--- config.mk ---
export PLATFORM = ihp-sg13g2
export DESIGN_NAME = float_wb_scheduler
export DESIGN_NICKNAME = d
export VERILOG_FILES = /design/src/rtl/float_wb_scheduler.sv
export SDC_FILE = /design/constraint.sdc
export NUM_CORES = 1
export LEC_CHECK = 0
export ABC_AREA = 1
export BUFFER_PORTS_ARGS = -buffer_cell sg13g2_buf_2
export CAP_MARGIN = 10
export CORE_MARGIN = 24
export CORE_UTILIZATION = 35
export DETAILED_ROUTE_END_ITERATION = 10
export GPL_ROUTABILITY_DRIVEN = 0
export SYNTH_ARGS = -nofsm -noshare
export SYNTH_HDL_FRONTEND = slang
export SYNTH_SLANG_ARGS = --single-unit
--- constraint.sdc ---
create_clock -name clk -period 3.4 [get_ports clk]
set_clock_uncertainty 0.15 [all_clocks]
set_input_delay 0 -clock clk [delete_from_list [all_inputs] [get_ports clk]]
set_output_delay 0 -clock clk [all_outputs]
set_load 0.1 [all_outputs]
--- src/rtl/float_wb_scheduler.sv ---
// Float register-file write-port arbiter with a busy scoreboard.
// Round-robin result writeback plus RAW/WAW stall generation for issue.
module float_wb_scheduler #(
    parameter int NREQ = 3,
    parameter int DW   = 32
) (
    input  logic              clk,
    input  logic              rstn,
    input  logic              clken,
    input  logic [NREQ-1:0]   req_valid,
    input  logic [NREQ*5-1:0] req_rd,
    input  logic [NREQ*DW-1:0] req_data,
    output logic [NREQ-1:0]   req_ready,
    output logic [4:0]        rdi,
    output logic [DW-1:0]     write_data,
    output logic              reg_write,
    input  logic              issue_valid,
    input  logic [14:0]       issue_rs,
    input  logic [2:0]        issue_rs_used,
    input  logic [4:0]        issue_rd,
    input  logic              issue_rd_used,
    output logic              issue_stall,
    output logic [31:0]       busy
);

    localparam int IW = (NREQ > 1) ? $clog2(NREQ) : 1;

    logic [IW-1:0] rr_q, rr_d;
    logic [31:0]   busy_q, busy_d;
    logic [4:0]    rdi_q;
    logic [DW-1:0] wdata_q;
    logic          we_q;

    logic          gvld;
    logic [IW-1:0] gidx;
    logic [IW:0]   s;
    logic [4:0]    g_rd;
    logic [DW-1:0] g_dat;
    logic [31:0]   wr_oh, eb;
    logic          haz;

    // Search starts at rr and wraps modulo NREQ.
    always_comb begin
        gvld = 1'b0;
        gidx = '0;
        s    = '0;
        for (int k = 0; k < NREQ; k++) begin
            s = {1'b0, rr_q} + (IW+1)'(k);
            if (s >= (IW+1)'(NREQ)) s = s - (IW+1)'(NREQ);
            if (!gvld && req_valid[s[IW-1:0]]) begin
                gvld = 1'b1;
                gidx = s[IW-1:0];
            end
        end
    end

    always_comb begin
        g_rd  = '0;
        g_dat = '0;
        for (int i = 0; i < NREQ; i++) begin
            if (gvld && gidx == IW'(i)) begin
                g_rd  = req_rd[i*5 +: 5];
                g_dat = req_data[i*DW +: DW];
            end
        end
    end

    assign rr_d = (gidx == IW'(NREQ-1)) ? '0 : gidx + 1'b1;

    always_comb begin
        req_ready = '0;
        if (gvld && clken && rstn) req_ready[gidx] = 1'b1;
    end

    // A register written this cycle is forwarded by the register file.
    assign wr_oh = we_q ? (32'd1 << rdi_q) : 32'd0;
    assign eb    = busy_q & ~wr_oh;

    always_comb begin
        haz = 1'b0;
        for (int k = 0; k < 3; k++) begin
            if (issue_rs_used[k] && eb[issue_rs[k*5 +: 5]]) haz = 1'b1;
        end
        if (issue_rd_used && eb[issue_rd]) haz = 1'b1;
    end

    assign issue_stall = ~clken | (issue_valid & haz);

    always_comb begin
        busy_d = busy_q;
        if (we_q) busy_d[rdi_q] = 1'b0;
        if (issue_valid && issue_rd_used && !issue_stall) busy_d[issue_rd] = 1'b1;
    end

    always_ff @(posedge clk or negedge rstn) begin
        if (!rstn) begin
            rr_q    <= '0;
            busy_q  <= '0;
            rdi_q   <= '0;
            wdata_q <= '0;
            we_q    <= 1'b0;
        end else if (clken) begin
            busy_q <= busy_d;
            we_q   <= gvld;
            if (gvld) begin
                rdi_q   <= g_rd;
                wdata_q <= g_dat;
                rr_q    <= rr_d;
            end
        end
    end

    assign rdi        = rdi_q;
    assign write_data = wdata_q;
    assign reg_write  = we_q;
    assign busy       = busy_q;

endmodule

==> results of run 1 <==
-- Yosys cell counts, drive strengths merged --
cell type and count:
dfrbpq 72, nand3b 2, nor2b 15, nand2 131, a22oi 4, o21ai 76
nand3 169, inv 115, a221oi 37, nand4 38, and3 2, and2 3
nor3 16, nor2 44, buf 66, nand2b 7, a21oi 53, nor4 1
-- final cells by class --
| cell class | instances | area share (%) |
|---|---|---|
| timing repair buffer | 382 | 27.4 |
| sequential | 72 | 24.4 |
| clock inverter | 8 | 0.302 |
| multi-input combinational | 598 | 38.2 |
| clock buffer | 17 | 5.19 |
| inverter | 115 | 4.49 |
-- state kept, by name, summed over array words and instances, names as in the netlist --
register,cells
write_data,32
reg_write,1
busy,32
rr_q,2
rdi,5
-- per-stage QoR --
step | worst slack, ns | std cells | hold slack [ns] | utilization (%)
finish | 0.607 | 1192 | 0.0634 | 50.5
global route | 0.383 | 1192 | 0.0922 | 50.5
CTS | 0.680 | 1192 | 0.0323 | 50.5
detailed placement | 1.01 | 1080 | 0.0442 | 42.8
global placement | 1.01 | 1080 | 0.0576 | 42.8
floorplan | 1.06 | 851 | -0.0530 | -
-- per-layer routing --
| layer | vias up | wire [um] | global-route usage [%] |
|---|---|---|---|
| Metal4 | 2 | 1840 | 0.655 |
| Metal3 | 262 | 17800 | 17.0 |
| Metal2 | 3424 | 16000 | 21.7 |
| Metal1 | 3659 | - | - |
| Metal5 | - | 5 | 0 |
-- power breakdown --
part	total (mW)	internal [mW]	switching (mW)
logic	1.59	0.435	1.15
clock network	1.01	0.710	0.298
registers	1.50	1.39	0.112
total	4.10	2.53	1.56
-- final timing paths --
check / start / to / slack (ns) / depth (start not counted)
setup reg to reg: reg_write / busy[20] / 0.61 / 18
hold / removal: issue_rd[1] / busy[25] / 0.06 / 6
setup / recovery: reg_write / busy[20] / 0.61 / 18
max in group asynchronous: rstn / write_data[28] / 1.97 / 6
min in group asynchronous: rstn / write_data[16] / 0.16 / 2
hold reg to reg: write_data[31] / write_data[31] / 0.13 / 2
-- tightest hold or removal path: stages --
cell	delay, ns
sg13g2_buf_2	0.07
sg13g2_nor2b_1	0.03
sg13g2_inv_1	0.17
sg13g2_nor2_1	0.11
sg13g2_nand4_1	0.05
sg13g2_nand2_1	0.04
-- cell families (layout without fill, tap and decap cells) --
logic type	Yosys count	after routing
DFF	72	72
AOI/OAI and AO/OA	170	170
buffers and inverters	181	522
and+or+nand+nor	428	428
-- timing repair --
item                                   4_1_cts  5_1_grt
hold buffers                                87        0
endpoints found under the hold margin       74        0
gates resized for setup                      0        0
setup endpoints to repair                    0        0
==> metrics.txt, run 1 <==
# TYPE chip_impl_metric gauge
chip_impl_metric{name="floorplan.die_area",unit="mm2"} 0.0484
chip_impl_metric{name="total_clock_buffers_created_by_cts",unit=""} 17
chip_impl_info{name="worst_path_dominant_cell_family",value="simple AND/OR/NAND/NOR gates"} 1
chip_impl_metric{name="finalCritPeriodShare",unit="%"} 82.2
chip_impl_metric{name="dieHeight",unit="um"} 220
chip_impl_metric{name="port_buffers",unit=""} 215
chip_impl_metric{name="final_max_tran_viols",unit=""} 0
chip_impl_metric{name="globalRoute.totalOverflow",unit=""} 0
chip_impl_metric{name="placement.cell_area",unit="mm2"} 0.0122
chip_impl_metric{name="worstPathRequired",unit="ns"} 3.43
chip_impl_metric{name="syn_area_per_cell",unit="um2"} 12.2
chip_impl_metric{name="synth_compound_gate_area_share",unit="%"} 16.9
chip_impl_metric{name="drive_gt1_share",unit="%"} 22.0
chip_impl_info{name="worst_setup_path_start_kind",value="flip-flop"} 1
chip_impl_metric{name="num_antenna_cells",unit=""} 0
chip_impl_metric{name="detail-route-antenna-nets",unit=""} 0
chip_impl_metric{name="synth_cell_types",unit=""} 29
chip_impl_metric{name="wire_length_of_the_first_global_routing_pass",unit="um"} 53000
chip_impl_metric{name="tightest_slew",unit="ns"} 0.303
chip_impl_metric{name="clock_pin_slew_on_the_worst_setup_and_hold_paths",unit="ns"} 0.03
chip_impl_metric{name="htreeDepth",unit=""} 4
chip_impl_info{name="main_combinational_cell_family_by_area_after_synthesis",value="simple AND/OR/NAND/NOR gates"} 1
chip_impl_metric{name="wl_per_cell",unit="um"} 29.9
chip_impl_metric{name="relSlewSlack",unit="%"} 87.9
chip_impl_info{name="synth_top_area_cell",value="sg13g2_dfrbpq_1"} 1
chip_impl_metric{name="core",unit="mm2"} 0.0286
chip_impl_info{name="critical_path_cell_by_cell",value="inv_4 > nor2_2 > buf_1 > buf_1 > nand3_1 > nand3_1 > nand4_1 > nor2_1 > nor2b_1 > nand3_1 > nand2_1 > nor2b_2 > nand2_2 > nand2_2 > buf_1 > nand4_1 > dlygate4sd3_1 > nand2_1"} 1
chip_impl_metric{name="areaGrowthSynthToFinish",unit="%"} 39.3
chip_impl_info{name="layout.cells.most_common_list",value="sg13g2_buf_2, sg13g2_nand3_1, sg13g2_nand2_1"} 1
chip_impl_info{name="cts_root_buffer",value="sg13g2_buf_8"} 1
chip_impl_metric{name="drv_fanout",unit=""} 1
chip_impl_info{name="failed_checks",value="max-fanout violations"} 1
chip_impl_metric{name="floorplan.rows",unit=""} 44
chip_impl_info{name="layout_commonest_cell",value="sg13g2_buf_2"} 1
chip_impl_metric{name="dp_hpwl",unit="um"} 28400
chip_impl_metric{name="setup_viol",unit=""} 0
chip_impl_info{name="run_status",value="finished, violations left"} 1
chip_impl_metric{name="final_area",unit="mm2"} 0.0144
chip_impl_metric{name="fillCellCount",unit=""} 1720
chip_impl_metric{name="fin_setup_tns",unit="ns"} 0
chip_impl_metric{name="multi_input_area",unit="mm2"} 0.00552
chip_impl_info{name="clock_tree_from_tritoncts",value="done"} 1
chip_impl_metric{name="critPathBufInv",unit=""} 5
chip_impl_info{name="grt_setup_unrepaired",value="false"} 1
chip_impl_metric{name="drt_first_iter_violations",unit=""} 630
chip_impl_metric{name="num_tap_cells",unit=""} 0
chip_impl_metric{name="p_leak",unit="nW"} 978
chip_impl_metric{name="drt-pass1-iter-count",unit=""} 5
chip_impl_metric{name="post_synth_mux_area_share",unit="%"} 0
chip_impl_metric{name="post_synth_xor_area_fraction",unit="%"} 0
chip_impl_metric{name="cts_buffer_depth",unit=""} 2
chip_impl_metric{name="post_cts.repair.setup_buffers",unit=""} 0
chip_impl_metric{name="clkLatencyLatePin",unit="ns"} 0.30
chip_impl_metric{name="antenna_found_initial",unit=""} 0
chip_impl_metric{name="critical-path-max-stage-delay",unit="ns"} 0.41
chip_impl_metric{name="synth_warnings",unit=""} 1
chip_impl_metric{name="via_count_of_the_first_global_routing_pass",unit=""} 7420
chip_impl_metric{name="yosys.area.top_type_share",unit="%"} 34.0
chip_impl_metric{name="finalNetCount",unit=""} 1328
chip_impl_metric{name="dr_total_vias",unit=""} 7347
chip_impl_metric{name="layout.area.seq",unit="mm2"} 0.00353
chip_impl_metric{name="power.total",unit="mW"} 4.10
chip_impl_metric{name="cts.sink_count",unit=""} 72
chip_impl_metric{name="detail_route.vias_per_cell",unit=""} 6.16
chip_impl_metric{name="syn-num-nets",unit=""} 993
chip_impl_info{name="min-delay-path-class",value="in2reg"} 1
chip_impl_metric{name="hold_violations",unit=""} 0
chip_impl_metric{name="cell_count_after_synthesis",unit=""} 851
chip_impl_metric{name="die_outline_width",unit="um"} 220
chip_impl_metric{name="max-vdd-ir-drop",unit="uV"} 5910
chip_impl_info{name="synth_area_leaders",value="sg13g2_dfrbpq_1, sg13g2_nand3_1, sg13g2_nand2_1"} 1
chip_impl_metric{name="ys_ff_latch",unit=""} 72
chip_impl_metric{name="post-route-min-period",unit="ns"} 2.79
chip_impl_metric{name="simple_gate_area_share_of_the_yosys_netlist",unit="%"} 36.3
chip_impl_metric{name="boundaryPins",unit=""} 216
chip_impl_info{name="critical_path.endpoint_type",value="flip-flop"} 1
chip_impl_metric{name="start_util",unit="%"} 36.3
chip_impl_info{name="cell_type_of_the_slowest_stage_on_the_worst_timing_path",value="sg13g2_dlygate4sd3_1"} 1
chip_impl_metric{name="post-route-drc-count",unit=""} 0
chip_impl_metric{name="part_of_the_yosys_area_used_for_sequential_elements",unit="%"} 34.0
chip_impl_metric{name="achievable_frequency",unit="MHz"} 358
chip_impl_info{name="classification_of_the_worst_setup_path",value="reg2reg"} 1
chip_impl_metric{name="all_layer_global_routing_usage",unit="%"} 9.73
chip_impl_metric{name="crit_path_max_fanout",unit=""} 7
chip_impl_metric{name="max_cap_check_violation_count",unit=""} 0
chip_impl_metric{name="grt_max_degree",unit=""} 17
chip_impl_metric{name="worst-endpoint-arrival",unit="ns"} 2.82
chip_impl_metric{name="power_density",unit="mW/mm2"} 284
chip_impl_metric{name="netlist_area",unit="mm2"} 0.0104
chip_impl_metric{name="route.final.wire_length",unit="um"} 35600
(Power assumes the default switching activity.)
==> inputs of run 2 (changes only) <==
==> constraint.sdc (replaced) <==
create_clock -name clk -period 2.7 [get_ports clk]
set_clock_uncertainty 0.15 [all_clocks]
set_input_delay 0 -clock clk [delete_from_list [all_inputs] [get_ports clk]]
set_output_delay 0 -clock clk [all_outputs]
set_load 0.1 [all_outputs]
==> metrics.txt, run 2 (synthesis results as in run 1) <==
# TYPE chip_impl_metric gauge
chip_impl_info{name="run_status",value="finished, violations left"} 1
chip_impl_info{name="failed_checks",value="max-fanout violations"} 1
chip_impl_info{name="critical_path_cell_by_cell",value="inv_4 > nor2_2 > buf_2 > buf_1 > nand3_1 > buf_4 > nand3_1 > nand4_1 > nand2b_1 > nor2_2 > nand3_1 > nand2_1 > nor2b_2 > nand2_2 > nand2_2 > buf_2 > nand4_1 > dlygate4sd3_1 > nand2_1"} 1
chip_impl_metric{name="drt-pass1-iter-count",unit=""} 5
chip_impl_metric{name="cts_buffer_depth",unit=""} 2
chip_impl_metric{name="critical-path-max-stage-delay",unit="ns"} 0.40
chip_impl_metric{name="relSlewSlack",unit="%"} 86.3
chip_impl_metric{name="all_layer_global_routing_usage",unit="%"} 9.70
chip_impl_metric{name="worst-endpoint-arrival",unit="ns"} 2.62
chip_impl_metric{name="dieHeight",unit="um"} 220
chip_impl_metric{name="num_tap_cells",unit=""} 0
chip_impl_metric{name="power_density",unit="mW/mm2"} 350
chip_impl_metric{name="setup_viol",unit=""} 0
chip_impl_info{name="min-delay-path-class",value="in2reg"} 1
chip_impl_info{name="cell_type_of_the_slowest_stage_on_the_worst_timing_path",value="sg13g2_dlygate4sd3_1"} 1
chip_impl_metric{name="antenna_found_initial",unit=""} 0
chip_impl_metric{name="finalNetCount",unit=""} 1354
chip_impl_metric{name="layout.area.seq",unit="mm2"} 0.00353
chip_impl_info{name="cts_root_buffer",value="sg13g2_buf_8"} 1
chip_impl_info{name="layout_commonest_cell",value="sg13g2_buf_2"} 1
chip_impl_metric{name="pre_cts_slack",unit="ns"} 0.376
chip_impl_info{name="layout.cells.most_common_list",value="sg13g2_buf_2, sg13g2_nand3_1, sg13g2_nand2_1"} 1
chip_impl_metric{name="port_buffers",unit=""} 215
chip_impl_metric{name="cts.sink_count",unit=""} 72
chip_impl_metric{name="clkLatencyLatePin",unit="ns"} 0.30
chip_impl_metric{name="num_antenna_cells",unit=""} 0
chip_impl_metric{name="hold_violations",unit=""} 0
chip_impl_metric{name="net_switching",unit="mW"} 1.96
chip_impl_metric{name="multi_input_area",unit="mm2"} 0.00553
chip_impl_metric{name="floorplan.rows",unit=""} 44
chip_impl_metric{name="achievable_frequency",unit="MHz"} 386
chip_impl_metric{name="final_core_utilization",unit="%"} 51.7
chip_impl_metric{name="share_comb_of_total_power",unit="%"} 38.9
chip_impl_metric{name="wl_per_cell",unit="um"} 29.3
chip_impl_info{name="classification_of_the_worst_setup_path",value="reg2reg"} 1
chip_impl_metric{name="p_int",unit="mW"} 3.21
chip_impl_metric{name="placement.cell_area",unit="mm2"} 0.0122
chip_impl_metric{name="floorplan.die_area",unit="mm2"} 0.0484
chip_impl_metric{name="switching_share",unit="%"} 37.9
chip_impl_metric{name="detail-route-antenna-nets",unit=""} 0
chip_impl_metric{name="total_clock_buffers_created_by_cts",unit=""} 17
chip_impl_metric{name="max-vdd-ir-drop",unit="uV"} 11800
chip_impl_metric{name="placed_instances",unit=""} 1079
chip_impl_metric{name="tightest_slew",unit="ns"} 0.343
chip_impl_metric{name="power.clock.fraction",unit="%"} 24.5
chip_impl_info{name="clock_tree_from_tritoncts",value="done"} 1
chip_impl_metric{name="clock_pin_slew_on_the_worst_setup_and_hold_paths",unit="ns"} 0.03
chip_impl_info{name="critical_path.endpoint_type",value="flip-flop"} 1
chip_impl_metric{name="globalRoute.totalOverflow",unit=""} 0
chip_impl_metric{name="finalCritPeriodShare",unit="%"} 95.9
chip_impl_metric{name="core",unit="mm2"} 0.0286
chip_impl_metric{name="die_outline_width",unit="um"} 220
chip_impl_metric{name="fillCellCount",unit=""} 1692
chip_impl_metric{name="grt_max_degree",unit=""} 17
chip_impl_metric{name="dp_hpwl",unit="um"} 28300
chip_impl_metric{name="drt_first_iter_violations",unit=""} 585
chip_impl_metric{name="drv_fanout",unit=""} 1
chip_impl_metric{name="dr_total_vias",unit=""} 7534
chip_impl_metric{name="htreeDepth",unit=""} 4
chip_impl_info{name="worst_setup_path_start_kind",value="flip-flop"} 1
chip_impl_metric{name="drive_gt1_share",unit="%"} 23.6
chip_impl_metric{name="sequentialPowerShare",unit="%"} 36.6
chip_impl_metric{name="final.hold.worst_slack",unit="ns"} 0.0444
chip_impl_metric{name="crit_path_max_fanout",unit=""} 8
chip_impl_metric{name="layout_setup_ws",unit="ns"} 0.110
chip_impl_metric{name="layout.cells.non_filler",unit=""} 1218
chip_impl_metric{name="wire_length_of_the_first_global_routing_pass",unit="um"} 52800
chip_impl_metric{name="areaGrowthSynthToFinish",unit="%"} 42.5
chip_impl_info{name="critPathMostFrequentCell",value="sg13g2_nand3_1"} 1
chip_impl_metric{name="post-route-drc-count",unit=""} 0
chip_impl_metric{name="final_area",unit="mm2"} 0.0148
chip_impl_metric{name="worstPathRequired",unit="ns"} 2.73
chip_impl_metric{name="max_cap_check_violation_count",unit=""} 0
chip_impl_metric{name="start_util",unit="%"} 36.3
chip_impl_metric{name="final_max_tran_viols",unit=""} 0
chip_impl_metric{name="post-route-min-period",unit="ns"} 2.59
chip_impl_metric{name="detail_route.vias_per_cell",unit=""} 6.19
chip_impl_metric{name="boundaryPins",unit=""} 216
chip_impl_metric{name="via_count_of_the_first_global_routing_pass",unit=""} 7493
chip_impl_metric{name="p_leak",unit="nW"} 962
chip_impl_metric{name="route.final.wire_length",unit="um"} 35700
[run 2: cell count changes in the layout (fill, tap and decap cells not counted), sizes merged]
cell | before | now
buf | 312 | 337
dlygate4sd3 | 87 | 88
[run 2: critical path, delay by kind of cell, from the launching register on]
family                 cells  cell delay, ns
buffers and inverters      6            1.01
AND/OR/NAND/NOR           13            1.10
flip-flops                 1            0.22
[run 2: power by group through the flow]
stage	clock network (mW)	logic, mW	registers (mW)
3_3_place_gp	0	1.81	1.90
6_report	1.27	2.01	1.89
4_1_cts	1.28	1.97	1.89
2_1_floorplan	0	0.598	2.65
5_1_grt	1.33	2.14	1.92
3_5_place_dp	0	1.82	1.90
[run 2: what timing repair did]
item / in CTS / in global routing
gates resized for setup: 0 / 7
setup buffers: 0 / 26
hold buffers: 88 / 0
hold endpoints to repair: 73 / 0
endpoints found under the setup margin: 0 / 2
[run 2: path summary, 6_finish.rpt]
check / startpoint / end / slack (ns) / depth (start not counted)
max: reg_write / busy[26] / 0.11 / 19
min: issue_rd[1] / busy[9] / 0.04 / 6
max reg2reg: reg_write / busy[26] / 0.11 / 19
min reg2reg: write_data[1] / write_data[1] / 0.14 / 2
max in group asynchronous: rstn / busy[16] / 1.48 / 5
min in group asynchronous: rstn / write_data[3] / 0.37 / 3
[run 2: per-layer routing]
layer / up-vias / wire length, um / track usage [%]
Metal1: 3705 / - / -
Metal2: 3454 / 15600 / 21.9
Metal3: 359 / 17600 / 16.9
Metal4: 16 / 2380 / 0.573
Metal5: - / 94 / 0
[run 2: layout make-up]
class / count / area share [%]
Multi-Input combinational cell: 598 / 37.4
Timing Repair Buffer: 408 / 28.9
Sequential cell: 72 / 23.9
Clock buffer: 17 / 5.07
Inverter: 115 / 4.39
Clock inverter: 8 / 0.295
[run 2: per-stage QoR]
step | TNS, ns | power (mW)
2_1_floorplan | 0 | 3.25
3_3_place_gp | 0 | 3.71
3_5_place_dp | 0 | 3.72
4_1_cts | 0 | 5.15
5_1_grt | -0.0351 | 5.39
6_report | 0 | 5.17
==> inputs of run 3 (changes only) <==
==> constraint.sdc (replaced) <==
create_clock -name clk -period 2.95 [get_ports clk]
set_clock_uncertainty 0.15 [all_clocks]
set_input_delay 0 -clock clk [delete_from_list [all_inputs] [get_ports clk]]
set_output_delay 0 -clock clk [all_outputs]
set_load 0.1 [all_outputs]
==> metrics.txt, run 3 (synthesis results as in run 1) <==
# TYPE chip_impl_metric gauge
chip_impl_info{name="classification_of_the_worst_setup_path",value="reg2out"} 1
chip_impl_metric{name="cts_repair_resize_count",unit=""} 0
chip_impl_metric{name="finalNetCount",unit=""} 1329
chip_impl_metric{name="dr_total_vias",unit=""} 7276
chip_impl_metric{name="total_clock_buffers_created_by_cts",unit=""} 17
chip_impl_metric{name="metal3_routed_wl",unit="um"} 17400
chip_impl_metric{name="dieHeight",unit="um"} 220
chip_impl_metric{name="num_antenna_cells",unit=""} 0
chip_impl_info{name="clock_tree_from_tritoncts",value="done"} 1
chip_impl_metric{name="grt_max_degree",unit=""} 17
chip_impl_metric{name="layout_setup_ws",unit="ns"} 0.320
chip_impl_metric{name="setup_viol",unit=""} 0
chip_impl_metric{name="pre_cts_slack",unit="ns"} 0.481
chip_impl_metric{name="dp_hpwl",unit="um"} 28200
chip_impl_info{name="layout_commonest_cell",value="sg13g2_buf_2"} 1
chip_impl_metric{name="p_int",unit="mW"} 2.92
chip_impl_info{name="cts_root_buffer",value="sg13g2_buf_8"} 1
chip_impl_metric{name="max_cap_check_violation_count",unit=""} 0
chip_impl_metric{name="p_leak",unit="nW"} 980
chip_impl_metric{name="finalCritPeriodShare",unit="%"} 89.1
chip_impl_metric{name="hold_violations",unit=""} 0
chip_impl_info{name="critical_path.endpoint_type",value="primary output"} 1
chip_impl_metric{name="share_comb_of_total_power",unit="%"} 38.6
chip_impl_metric{name="post-route-drc-count",unit=""} 0
chip_impl_metric{name="crit_path_max_fanout",unit=""} 7
chip_impl_metric{name="cts_buffer_depth",unit=""} 2
chip_impl_metric{name="worst-endpoint-arrival",unit="ns"} 2.48
chip_impl_metric{name="start_util",unit="%"} 36.3
chip_impl_info{name="grt_setup_unrepaired",value="false"} 1
chip_impl_metric{name="areaGrowthSynthToFinish",unit="%"} 39.2
chip_impl_metric{name="worstPathRequired",unit="ns"} 2.80
chip_impl_metric{name="drt-pass1-iter-count",unit=""} 4
chip_impl_metric{name="power_density",unit="mW/mm2"} 327
chip_impl_info{name="min-delay-path-class",value="in2reg"} 1
chip_impl_metric{name="final_max_tran_viols",unit=""} 0
chip_impl_metric{name="boundaryPins",unit=""} 216
chip_impl_metric{name="wl_metal4",unit="um"} 1840
chip_impl_info{name="layout.cells.most_common_list",value="sg13g2_buf_2, sg13g2_nand3_1, sg13g2_nand2_1"} 1
chip_impl_info{name="failed_checks",value="max-fanout violations"} 1
chip_impl_metric{name="tightest_slew",unit="ns"} 0.348
chip_impl_metric{name="relSlewSlack",unit="%"} 86.1
chip_impl_metric{name="net_switching",unit="mW"} 1.79
chip_impl_metric{name="drive_gt1_share",unit="%"} 22.0
chip_impl_metric{name="wire_length_of_the_first_global_routing_pass",unit="um"} 51900
chip_impl_metric{name="floorplan.die_area",unit="mm2"} 0.0484
chip_impl_metric{name="post_cts.repair.setup_buffers",unit=""} 0
chip_impl_metric{name="cts.sink_count",unit=""} 72
chip_impl_metric{name="antenna_found_initial",unit=""} 0
chip_impl_metric{name="route.final.wire_length",unit="um"} 35000
chip_impl_metric{name="globalRoute.totalOverflow",unit=""} 0
chip_impl_info{name="worst_setup_path_start_kind",value="flip-flop"} 1
chip_impl_metric{name="via_count_of_the_first_global_routing_pass",unit=""} 7286
chip_impl_metric{name="wl_per_cell",unit="um"} 29.3
chip_impl_metric{name="drt_first_iter_violations",unit=""} 418
chip_impl_metric{name="drv_fanout",unit=""} 1
chip_impl_metric{name="clkLatencyLatePin",unit="ns"} 0.30
chip_impl_metric{name="clock_pin_slew_on_the_worst_setup_and_hold_paths",unit="ns"} 0.03
chip_impl_metric{name="htreeDepth",unit=""} 4
chip_impl_metric{name="max-vdd-ir-drop",unit="uV"} 8640
chip_impl_metric{name="post-route-min-period",unit="ns"} 2.63
chip_impl_metric{name="core",unit="mm2"} 0.0286
chip_impl_metric{name="achievable_frequency",unit="MHz"} 380
chip_impl_metric{name="sequentialPowerShare",unit="%"} 36.7
chip_impl_info{name="highest_layer",value="Metal5"} 1
chip_impl_info{name="run_status",value="finished, violations left"} 1
chip_impl_metric{name="die_outline_width",unit="um"} 220
chip_impl_metric{name="detail-route-antenna-nets",unit=""} 0
chip_impl_metric{name="power.clock.fraction",unit="%"} 24.7
chip_impl_metric{name="all_layer_global_routing_usage",unit="%"} 9.53
chip_impl_metric{name="fin_setup_tns",unit="ns"} 0
chip_impl_metric{name="detail_route.wirelength.metal2",unit="um"} 15700
chip_impl_metric{name="num_tap_cells",unit=""} 0
chip_impl_metric{name="switching_share",unit="%"} 38.0
chip_impl_metric{name="detail_route.vias_per_cell",unit=""} 6.10
chip_impl_metric{name="floorplan.rows",unit=""} 44
chip_impl_metric{name="port_buffers",unit=""} 215
[run 3: cell types whose count changed in the layout (fill, tap and decap cells not counted)]
cell,previous run,this run
sg13g2_buf_2,222,216
sg13g2_nand2_1,122,124
sg13g2_a21oi_1,52,53
sg13g2_nand2_2,9,7
sg13g2_buf_4,15,0
sg13g2_buf_1,83,82
sg13g2_a21oi_2,1,0
sg13g2_dlygate4sd3_1,88,85
[run 3: repair_timing]
action,4_1_cts,5_1_grt
hold buffers,85,0
endpoints found under the setup margin,0,0
endpoints found under the hold margin,82,0
[run 3: worst max-delay path, cell delays in order (launching register included)]
cell and delay (ns):
sg13g2_dfrbpq_1 0.22, sg13g2_nand2_2 0.08, sg13g2_inv_4 0.04, sg13g2_buf_1 0.12, sg13g2_buf_1 0.16, sg13g2_nand3_1 0.31
sg13g2_nand3_1 0.11, sg13g2_nand4_1 0.18, sg13g2_nor2_1 0.08, sg13g2_nor2b_1 0.11, sg13g2_nand3_1 0.09, sg13g2_nand2_1 0.04
sg13g2_nor2b_2 0.10, sg13g2_nand2_2 0.06, sg13g2_nand2_2 0.08, sg13g2_buf_2 0.13, sg13g2_nand2_1 0.07, sg13g2_buf_2 0.20
[run 3: routing by layer]
layer / global-route usage (%) / vias to the layer above
Metal5: 0 / -
Metal4: 0.464 / 4
Metal3: 16.7 / 293
Metal2: 21.4 / 3321
Metal1: - / 3658
[run 3: worst paths after layout]
kind / startpoint / to / slack, ns / depth (start not counted)
max: reg_write / issue_stall / 0.32 / 17
min: issue_rs_used[2] / busy[20] / 0.06 / 8
max reg2reg: reg_write / busy[17] / 0.38 / 17
min reg2reg: write_data[18] / write_data[18] / 0.13 / 2
max in group asynchronous: rstn / reg_write / 1.61 / 6
min in group asynchronous: rstn / write_data[16] / 0.16 / 2
[run 3: metrics by stage]
stage	total power, mW	std cells	hold WS [ns]	area (um2)	utilization (%)
global route	4.90	1193	0.0702	14400	50.5
finish	4.71	1193	0.0629	14400	50.5
floorplan	2.97	851	-0.0530	10400	-
detailed placement	3.41	1083	0.0627	12200	42.8
global placement	3.39	1083	0.0605	12200	42.8
CTS	4.72	1193	0.0197	14400	50.5
[run 3: layout make-up]
cell class                      instances  area (um2)
Clock buffer                           17         749
Inverter                              115         648
Sequential cell                        72        3530
Timing Repair Buffer                  383        3940
Multi-Input combinational cell        598        5520
Clock inverter                          8        43.5
Fill cell                            1698       14200
[run 3: power groups by stage]
stage / sequential, mW / clock, mW / combinational (mW)
4_1_cts: 1.73 / 1.18 / 1.81
3_5_place_dp: 1.74 / 0 / 1.67
6_report: 1.73 / 1.16 / 1.82
5_1_grt: 1.75 / 1.22 / 1.93
3_3_place_gp: 1.74 / 0 / 1.66
2_1_floorplan: 2.42 / 0 / 0.547
